$ cat config.mk
export PLATFORM = ihp-sg13g2
export DESIGN_NAME = wb_arbiter2
export DESIGN_NICKNAME = d
export VERILOG_FILES = /design/src/rtl/wb_arbiter2.sv
export SDC_FILE = /design/constraint.sdc
export NUM_CORES = 1
export LEC_CHECK = 0
export BUFFER_PORTS_ARGS = -buffer_cell sg13g2_buf_2
export CAP_MARGIN = 20
export CORE_AREA = 17 17 196 199
export DETAILED_ROUTE_END_ITERATION = 8
export DIE_AREA = 0 0 213 216
export GPL_TIMING_DRIVEN = 1
export SYNTH_ARGS = -nofsm -noshare
export SYNTH_HDL_FRONTEND = slang
export SYNTH_SLANG_ARGS = --single-unit
export TNS_END_PERCENT = 30
$ cat constraint.sdc
create_clock -name clk_i -period 0.9 [get_ports clk_i]
set_input_delay 0.135 -clock clk_i [delete_from_list [all_inputs] [get_ports clk_i]]
set_output_delay 0.135 -clock clk_i [all_outputs]
set_load 0.01 [all_outputs]
$ cat src/rtl/wb_arbiter2.sv
// Two-master, one-slave Wishbone classic arbiter: round-robin per cyc frame,
// with a watchdog that errors out transfers the slave never terminates.
//
// state | meaning
// IDLE  | bus free; slave outputs held at 0, arbitration on cyc requests
// GNT0  | m0 owns the bus; slave side and terminations muxed to m0
// GNT1  | m1 owns the bus; slave side and terminations muxed to m1
module wb_arbiter2 #(
    parameter int DAT_WIDTH = 64,
    parameter int ADR_WIDTH = 64,
    parameter int SEL_WIDTH = DAT_WIDTH / 8,
    parameter int TIMEOUT   = 255
) (
    input  logic                 clk_i,
    input  logic                 rst_i,

    input  logic                 m0_cyc_i,
    input  logic                 m0_stb_i,
    input  logic                 m0_we_i,
    input  logic [SEL_WIDTH-1:0] m0_sel_i,
    input  logic [ADR_WIDTH-1:0] m0_adr_i,
    input  logic [DAT_WIDTH-1:0] m0_dat_i,
    output logic [DAT_WIDTH-1:0] m0_dat_o,
    output logic                 m0_ack_o,
    output logic                 m0_err_o,

    input  logic                 m1_cyc_i,
    input  logic                 m1_stb_i,
    input  logic                 m1_we_i,
    input  logic [SEL_WIDTH-1:0] m1_sel_i,
    input  logic [ADR_WIDTH-1:0] m1_adr_i,
    input  logic [DAT_WIDTH-1:0] m1_dat_i,
    output logic [DAT_WIDTH-1:0] m1_dat_o,
    output logic                 m1_ack_o,
    output logic                 m1_err_o,

    output logic                 s_cyc_o,
    output logic                 s_stb_o,
    output logic                 s_we_o,
    output logic [SEL_WIDTH-1:0] s_sel_o,
    output logic [ADR_WIDTH-1:0] s_adr_o,
    output logic [DAT_WIDTH-1:0] s_dat_o,
    input  logic [DAT_WIDTH-1:0] s_dat_i,
    input  logic                 s_ack_i,
    input  logic                 s_err_i,

    output logic [1:0]           grant_o,
    output logic                 timeout_o
);

    localparam bit WD_EN = (TIMEOUT > 0);
    localparam int WD_W  = (TIMEOUT > 0) ? $clog2(TIMEOUT + 1) : 1;
    localparam logic [WD_W-1:0] WD_LAST = WD_W'(TIMEOUT - 1);

    // Encoding doubles as the one-hot grant vector, so grant_o comes straight off flops.
    typedef enum logic [1:0] {
        IDLE = 2'b00,
        GNT0 = 2'b01,
        GNT1 = 2'b10
    } state_t;

    state_t          state;
    logic            last;
    logic [WD_W-1:0] wd;
    logic            own_cyc;
    logic            term;
    logic            wd_fire;

    assign m0_dat_o = s_dat_i;
    assign m1_dat_o = s_dat_i;
    assign grant_o  = state;
    assign term     = s_ack_i | s_err_i;

    always_comb begin
        s_cyc_o = 1'b0;
        s_stb_o = 1'b0;
        s_we_o  = 1'b0;
        s_sel_o = '0;
        s_adr_o = '0;
        s_dat_o = '0;
        own_cyc = 1'b0;
        case (state)
            GNT0: begin
                s_cyc_o = m0_cyc_i;
                s_stb_o = m0_stb_i;
                s_we_o  = m0_we_i;
                s_sel_o = m0_sel_i;
                s_adr_o = m0_adr_i;
                s_dat_o = m0_dat_i;
                own_cyc = m0_cyc_i;
            end
            GNT1: begin
                s_cyc_o = m1_cyc_i;
                s_stb_o = m1_stb_i;
                s_we_o  = m1_we_i;
                s_sel_o = m1_sel_i;
                s_adr_o = m1_adr_i;
                s_dat_o = m1_dat_i;
                own_cyc = m1_cyc_i;
            end
            default: ;
        endcase
    end

    // Fires in the TIMEOUT-th consecutive unterminated strobe cycle of a grant.
    assign wd_fire   = WD_EN && (state != IDLE) && s_stb_o && !term && (wd == WD_LAST);
    assign timeout_o = wd_fire;

    always_comb begin
        m0_ack_o = 1'b0;
        m0_err_o = 1'b0;
        m1_ack_o = 1'b0;
        m1_err_o = 1'b0;
        case (state)
            GNT0: begin
                m0_ack_o = s_ack_i;
                m0_err_o = s_err_i | wd_fire;
            end
            GNT1: begin
                m1_ack_o = s_ack_i;
                m1_err_o = s_err_i | wd_fire;
            end
            default: ;
        endcase
    end

    always_ff @(posedge clk_i or negedge rst_i) begin
        if (!rst_i) begin
            state <= IDLE;
            last  <= 1'b1;
            wd    <= '0;
        end else begin
            case (state)
                IDLE: begin
                    wd <= '0;
                    if (m0_cyc_i && (!m1_cyc_i || last)) begin
                        state <= GNT0;
                        last  <= 1'b0;
                    end else if (m1_cyc_i) begin
                        state <= GNT1;
                        last  <= 1'b1;
                    end
                end
                GNT0, GNT1: begin
                    if (wd_fire || !own_cyc)
                        state <= IDLE;
                    if (!WD_EN || wd_fire || !s_stb_o || term)
                        wd <= '0;
                    else
                        wd <= wd + WD_W'(1);
                end
                default: state <= IDLE;
            endcase
        end
    end

endmodule

==> results of run 1 <==
==> metal layers <==
layer	routed length [um]	vias up	GRT usage, %
Metal4	711	4	0.5243
Metal2	13970	2080	16.43
Metal5	11	-	0
Metal1	-	2277	-
Metal3	11830	117	11.01
==> repair_timing <==
action / 4_1_cts / 5_1_grt
pin swaps: 11 / 46
gates resized for setup: 34 / 45
setup buffers: 9 / 12
endpoints found under the setup margin: 154 / 156
==> logic make-up (layout without fill, tap and decap cells) <==
logic type / after synthesis / in the layout / synth area share [%]
simple gates: 36 / 36 / 7.171
flops: 11 / 11 / 11.64
compound gates: 146 / 146 / 34.25
xor+xnor: 8 / 8 / 2.508
buf+inv: 304 / 675 / 44.43
==> area by class of cell <==
type                            count  area share (%)
Clock buffer                        3          0.7767
Clock inverter                      1         0.05975
Inverter                          141           8.464
Multi-Input combinational cell    190           22.64
Sequential cell                    11           5.955
Timing Repair Buffer              530           62.10
==> power by group through the flow <==
stage          Sequential, mW  Clock [mW]  Combinational, mW
4_1_cts                 0.757       0.390               3.62
2_1_floorplan           0.764           0               1.70
3_5_place_dp            0.764           0               3.44
3_3_place_gp            0.763           0               3.41
5_1_grt                 0.763       0.410               4.42
6_report                0.759       0.383               4.11
==> tightest hold or removal path, delay by kind of cell <==
family,cells,cell delay [ps]
AOI/OAI and AO/OA,1,30
and+or+nand+nor,1,40
buffers and inverters,1,70
==> placed cells by master (no fill, tap or decap) <==
| cell | netlist | routed |
|---|---|---|
| a21o_1 | 1 | 1 |
| a21oi_1 | 3 | 1 |
| a21oi_2 | 1 | 3 |
| a221oi_1 | 1 | 1 |
| a22oi_1 | 139 | 139 |
| and2_1 | 5 | 5 |
| and4_1 | 1 | 1 |
| buf_1 | 133 | 39 |
| buf_16 | 1 | 14 |
| buf_2 | 28 | 443 |
| buf_4 | 0 | 9 |
| buf_8 | 1 | 28 |
| dfrbpq_1 | 11 | 9 |
| dfrbpq_2 | 0 | 2 |
| inv_1 | 140 | 140 |
| inv_2 | 1 | 2 |
| nand2_1 | 2 | 2 |
| nand2b_1 | 4 | 3 |
| nand2b_2 | 0 | 1 |
| nand3_1 | 4 | 4 |
| nand3b_1 | 2 | 2 |
| nand4_1 | 4 | 4 |
| nor2_1 | 8 | 8 |
| nor2b_1 | 3 | 1 |
| nor2b_2 | 1 | 3 |
| nor3_1 | 1 | 1 |
| o21ai_1 | 1 | 1 |
| or2_1 | 1 | 1 |
| xnor2_1 | 1 | 1 |
| xor2_1 | 7 | 7 |
==> flip-flops by register name, summed over array words and instances (netlist names) <==
register  cells
grant_o       2
last          1
wd            8
==> worst max-delay path by stage <==
stage | startpoint | to | slack (ps)
detailed placement | grant_o[0] | s_adr_o[57] | -330
CTS | grant_o[0] | s_adr_o[57] | -250
global placement | grant_o[0] | s_dat_o[32] | -170
finish | grant_o[0] | m0_err_o | -250
floorplan | grant_o[0] | grant_o[0] | -40
global route | grant_o[0] | m1_err_o | -330
==> through the flow <==
| step | cells | instance area [um^2] | setup TNS [ps] |
|---|---|---|---|
| 3_3_place_gp | 851 | 8145 | -15060 |
| 2_1_floorplan | 505 | 4667 | -845.0 |
| 4_1_cts | 865 | 8462 | -29670 |
| 5_1_grt | 876 | 9110 | -40970 |
| 3_5_place_dp | 852 | 8152 | -19730 |
| 6_report | 876 | 9110 | -28000 |
==> summary.md, run 1 <==
| Metric | Value |
|---|---|
| Clk root buf | `buf_8` |
| Fin crit share | `128.1%` |
| Power Density | `576.0 mW/mm^2` |
| Core Util, Final | `28.72%` |
| FF-to-FF End | `wd[7]` |
| Clk Latency, worst-skew pair | `130 ps` |
| Crit-path slowest cell | `dfrbpq_2` |
| Hold WS | `179.1 ps` |
| DRC | `0` |
| Final Max Slew Viols | `0` |
| CP required | `760 ps` |
| R2R depth | `7` |
| Syn Nets | `851` |
| Fin nets | `1223` |
| Yosys cell types | `27` |
| Outcome | `finished, violations left` |
| R2R Setup Slk | `-220 ps` |
| Pre-antenna DRT Iters | `4` |
| Worst-path fanout max | `3` |
| Synth Area per Inst | `9.180 um^2` |
| P_int | `3.277 mW` |
| Worst IR drop on VDD | `5586 uV` |
| Core box area | `0.03172 mm^2` |
| Reg area | `542.5 um^2` |
| Largest stage delay, worst path | `190 ps` |
| Static leakage | `1492 nW` |
| Worst setup path category | `reg -> out` |
| Detail Placement HPWL | `23540 um` |
| Filler instances | `2220` |
| Clk slew on worst S/H paths | `30 ps` |
| Largest area contributor in the netlist | `a22oi_1` |
| Seq/Total Area, Yosys | `11.64%` |
| Post-synth top cells | `inv_1 (140), a22oi_1 (139), buf_1 (133), buf_2 (28), dfrbpq_1 (11)` |
| Power Total | `5.248 mW` |
| Share of cells above drive strength 1 | `57.65%` |
| Final Hold Viols | `0` |
| Overflow left after global routing | `0` |
| Worst path buffer plus inverter count | `3` |
| RR Startpoint | `grant_o[0]` |
| Hold Path Origin | `m0_cyc_i` |
| CTS Buffer Depth | `2` |
| CP most frequent cell | `buf_2` |
| Cells after Synth | `505` |
| Final wirelength | `26530 um` |
| H-tree Lvls | `1` |
| Pre-CTS WS | `-333.5 ps` |
| PortBufs | `427` |
| Levels on crit path | `7` |
| Row count | `47` |
| Relative slew margins | `92.83%` |
| Sw Ratio | `37.53%` |
| Yosys Chip Area | `0.004631 mm^2` |
| Violations in the final reports | `setup timing` |
| Cell with the most instances after synthesis | `inv_1` |
| Comb power frac | `78.2%` |
| Final Setup Violations | `154` |
| Total CTS buffers | `3` |
| WHS Endpoint | `grant_o[0]` |
| Share of the synthesized area in the top cell type | `32.57%` |
| Final worst setup slack | `-252.7 ps` |
| GP Congestion | `0.6066` |
| Sequential share of power | `14.5%` |
| Gr usage total | `6.854%` |
| Worst slew pin tran | `179.9 ps` |
| Top Family by Delay on Critical Path | `buffers and inverters` |
| CP arrival | `1020 ps` |
| Routed via count | `4478` |
| # Max-Cap Violations | `0` |
| Sw Pwr | `1.969 mW` |
| Max-fanout violation count | `0` |
| Footprint of the multi-input gates | `0.002063 mm^2` |
| Clock power share | `7.3%` |
| Top cells by area, synth | `a22oi_1 (33%), buf_1 (21%), inv_1 (16%)` |
| Clock Skew | `1.117 ps` |
| Largest net degree at the start of global routing | `9` |
| Peak Freq | `867.5 MHz` |
| Initial Utilization | `14.61%` |
| Global-route wire length before repair | `36000 um` |
| FF+latch count, synth | `11` |
| Die Y-Extent | `216 um` |
| Critical Path End Type | `output pin` |
| Remaining antenna violation count after routing | `0` |
| Vias/cell | `5.112` |
| Initial DRC count | `200` |
| CTS tree | `done` |
| RSZ-0062 raised after global routing | `yes` |
| Hold_buf cts | `0` |
| CTS Sinks | `11` |
| Initial antenna violation count | `0` |
| Synth warnings | `1` |
| Post-layout minimum cycle time | `1153 ps` |
| Mapped cell area | `0.004636 mm^2` |
| Critical Path Source Type | `flop` |
| Die area | `0.04601 mm^2` |
| IO Count | `620` |
| Die W | `213 um` |
| Main synth FF type | `dfrbpq_1` |
| Vias in the first global route | `4509` |
| Cells along the critical path | `buf_2 -> nand3b_1 -> a21oi_2 -> nand4_1 -> buf_2 -> a21oi_2 -> buf_2` |
| Hold Path Class | `in -> reg` |
| Tapcells inserted | `0` |
| Area Overhead vs Synth | `96.52%` |
| WL per Instance | `30.28 um` |
| Hold depth | `3` |
| Antenna diodes | `0` |
(Power assumes the default switching activity.)
==> inputs of run 2 (changes only) <==
--- a/config.mk
+++ b/config.mk
@@ -5,11 +5,12 @@
 export SDC_FILE = /design/constraint.sdc
 export NUM_CORES = 1
 export LEC_CHECK = 0
+export ABC_AREA = 1
 export BUFFER_PORTS_ARGS = -buffer_cell sg13g2_buf_2
 export CAP_MARGIN = 20
-export CORE_AREA = 17 17 196 199
+export CORE_AREA = 17 17 193 196
 export DETAILED_ROUTE_END_ITERATION = 8
-export DIE_AREA = 0 0 213 216
+export DIE_AREA = 0 0 210 213
 export GPL_TIMING_DRIVEN = 1
 export SYNTH_ARGS = -nofsm -noshare
 export SYNTH_HDL_FRONTEND = slang
==> constraint.sdc (replaced) <==
create_clock -name clk_i -period 0.9 [get_ports clk_i]
set_input_delay 0 -clock clk_i [delete_from_list [all_inputs] [get_ports clk_i]]
set_output_delay 0 -clock clk_i [all_outputs]
set_load 0.01 [all_outputs]
==> summary.md, run 2 <==
| Metric | Value |
|---|---|
| Outcome | `finished, violations left` |
| Violations in the final reports | `setup timing` |
| Row count | `46 (-2.1%)` |
| CTS Sinks | `11 (unchanged)` |
| Detail Placement HPWL | `25690 um (+9.2%)` |
| CTS tree | `done` |
| Largest area contributor in the netlist | `o21ai_1` |
| Power Density | `971.9 mW/mm^2 (+69%)` |
| FF+latch count, synth | `11 (unchanged)` |
| Clock Skew | `0.9424 ps (-0.1742 ps)` |
| Seq/Total Area, Yosys | `9.877% (-1.8 points)` |
| Cell with the most instances after synthesis | `nand2_1` |
| Hold Path Origin | `s_dat_i[23]` |
| Reg area | `542.5 um^2 (unchanged)` |
| Vias in the first global route | `4960 (+10%)` |
| Worst IR drop on VDD | `15170 uV (+170%)` |
| Global-route wire length before repair | `39180 um (+8.8%)` |
| R2R Setup Slk | `-100 ps (+120 ps)` |
| Relative slew margins | `93.24% (+0.42 points)` |
| Fin nets | `1362 (+11%)` |
| Final worst setup slack | `-95.67 ps (+157.0 ps)` |
| Final Instance Count excl. Fillers | `1015 (+16%)` |
| Worst path buffer plus inverter count | `3 (unchanged)` |
| Die Y-Extent | `213 um (-1.4%)` |
| Max-fanout violation count | `0 (unchanged)` |
| Worst setup path category | `reg -> reg` |
| Initial antenna violation count | `0 (unchanged)` |
| RSZ-0062 raised after global routing | `yes` |
| CP most frequent cell | `buf_1` |
| Top Family by Delay on Critical Path | `buffers and inverters` |
| Hold depth | `0 (-3)` |
| R2R depth | `7 (unchanged)` |
| Vias/cell | `4.832 (-5.5%)` |
| Routed via count | `4904 (+9.5%)` |
| Synth warnings | `1 (unchanged)` |
| Clk slew on worst S/H paths | `30 ps (about the same)` |
| Static leakage | `1367 nW (-8.4%)` |
| Remaining antenna violation count after routing | `0 (unchanged)` |
| Initial Utilization | `17.86% (+3.2 points)` |
| WHS Endpoint | `m1_dat_o[23]` |
| Critical Path End Type | `flop` |
| Main synth FF type | `dfrbpq_1` |
| FF-to-FF End | `wd[1]` |
| H-tree Lvls | `1 (unchanged)` |
| Largest stage delay, worst path | `200 ps (about the same)` |
| RR Startpoint | `grant_o[0]` |
| Clk root buf | `buf_8` |
| Worst slew pin tran | `169.5 ps (-10.43 ps)` |
| Core box area | `0.03055 mm^2 (-3.7%)` |
| Initial DRC count | `253 (+27%)` |
| Final Hold Viols | `0 (unchanged)` |
| Gr usage total | `7.842% (+0.99 points)` |
| Area Overhead vs Synth | `83.74%` |
| Cells after Synth | `656 (+30%)` |
| Most frequent cells in the layout | `buf_2 (441), inv_1 (147), o21ai_1 (140)` |
| Yosys cell types | `22 (-19%)` |
| # Max-Cap Violations | `0 (unchanged)` |
| Syn Nets | `1002 (+18%)` |
| Fin crit share | `110.6% (-17 points)` |
| Worst-path fanout max | `5 (+2)` |
| Power Total | `9.743 mW (+86%)` |
| Mapped cell area | `0.005456 mm^2 (+18%)` |
| Top cells by area, synth | `o21ai_1 (23%), nand2_1 (20%), buf_1 (17%)` |
| PortBufs | `427 (unchanged)` |
| CP required | `900 ps (+140 ps)` |
| Final wirelength | `28560 um (+7.6%)` |
| Pre-antenna DRT Iters | `4 (unchanged)` |
| Total CTS buffers | `3 (unchanged)` |
| IO Count | `620 (unchanged)` |
| WL per Instance | `28.13 um (-7.1%)` |
| Share of cells above drive strength 1 | `54.68% (-3.0 points)` |
| Peak Freq | `1004 MHz (+16%)` |
| CTS Buffer Depth | `2 (unchanged)` |
| Footprint of the multi-input gates | `0.002972 mm^2 (+44%)` |
| Biggest register | `wd` |
| Cells along the critical path | `buf_2 -> nand3_1 -> a21oi_2 -> buf_1 -> nand2_2 -> buf_1 -> a21oi_1` |
| Die area | `0.04473 mm^2 (-2.8%)` |
| Core Util, Final | `32.82% (+4.1 points)` |
| Worst Setup SP | `grant_o[0]` |
| Die W | `210 um (-1.4%)` |
| Placed Cells | `998 (+17%)` |
| Most common cell after layout, fill and taps aside | `buf_2` |
| Hold WS | `0.01183 ps (-179.0 ps)` |
| Tapcells inserted | `0 (unchanged)` |
| Post-synth top cells | `nand2_1 (148), inv_1 (146), o21ai_1 (140), buf_1 (130), buf_2 (23)` |
| Share of the synthesized area in the top cell type | `23.28% (-9.3 points)` |
| Critical Path Source Type | `flop` |
| Antenna diodes | `0 (unchanged)` |
| Clk Latency, worst-skew pair | `130 ps (about the same)` |
| CP arrival | `1000 ps (-20 ps)` |
| Filler instances | `2103 (-5.3%)` |
| Synth Area per Inst | `8.317 um^2 (-9.4%)` |
| Hold_buf cts | `0 (unchanged)` |
| Final Max Slew Viols | `0 (unchanged)` |
| Post-layout minimum cycle time | `995.7 ps (-157.0 ps)` |
| DRC | `0 (unchanged)` |
| Overflow left after global routing | `0 (unchanged)` |
| Hold Path Class | `in -> out` |
| Final Setup Violations | `130 (-16%)` |
| Crit-path slowest cell | `dfrbpq_2` |
| Largest net degree at the start of global routing | `9 (unchanged)` |
| Max reg flops | `8 (unchanged)` |
| GP Congestion | `0.5765 (-5.0%)` |
## run 2: cell count changes after synthesis, sizes merged, moves of 2 or more
cell,change
nand3b,-2
nand4,-4
buf,-3
xor2,-7
a21oi,+3
nor2b,-2
o21ai,+139
nor2,+5
xnor2,+4
inv,+9
and2,-3
a22oi,-139
nand2,+152
## run 2: layout make-up
cell class	instances	share of cell area (%)
Timing Repair Buffer	515	55.93
Multi-Input combinational cell	335	29.65
Inverter	150	8.253
Sequential cell	11	5.412
Clock buffer	3	0.7059
Clock inverter	1	0.05430
## run 2: logic make-up after synthesis
| family | count (synthesis) | synth area share (%) |
|---|---|---|
| buffers and inverters | 310 | 38.41 |
| AND/OR/NAND/NOR | 183 | 25.84 |
| XOR/XNOR | 5 | 1.330 |
| AO/OA/AOI/OAI | 147 | 24.54 |
| flip-flops | 11 | 9.877 |
## run 2: how the worst max path moves through the flow
stage | to | cells after the start | slack [ps]
floorplan | grant_o[0] | 6 | 30
global placement | s_adr_o[61] | 6 | -120
detailed placement | s_adr_o[61] | 6 | -130
CTS | s_adr_o[61] | 7 | -120
global route | m1_err_o | 8 | -170
finish | wd[1] | 7 | -100
## run 2: where the power goes
| part | switching, mW | internal [mW] | total (mW) |
|---|---|---|---|
| logic | 3.99 | 4.55 | 8.53 |
| clock network | 0.127 | 0.249 | 0.377 |
| registers | 0.0422 | 0.788 | 0.831 |
## run 2: per-stage QoR
stage	cell area, um^2	setup TNS (ps)	setup slack, ps
floorplan	5456	0	26.32
global placement	8894	-5408	-121.5
detailed placement	8894	-8326	-132.6
CTS	9429	-10350	-124.6
global route	10020	-17080	-168.2
finish	10020	-4596	-95.67
## run 2: what timing repair did
item | CTS | global route
pin swaps | 10 | 17
setup buffers | 9 | 5
gates cloned | 0 | 0
gates resized for setup | 59 | 69
endpoints found under the setup margin | 146 | 154
## run 2: worst reg2reg max path: stages (launching register included)
cell,delay (ps)
dfrbpq_2,200
buf_2,90
nand3_1,130
a21oi_2,110
buf_1,90
nand2_2,90
buf_1,90
a21oi_1,70
## run 2: per-layer routing
| metal | track usage (%) | wire length, um | up-vias |
|---|---|---|---|
| Metal1 | - | - | 2556 |
| Metal2 | 19.56 | 15400 | 2204 |
| Metal3 | 12.07 | 12260 | 142 |
| Metal4 | 0.7309 | 890 | 2 |
| Metal5 | 0 | 5 | - |
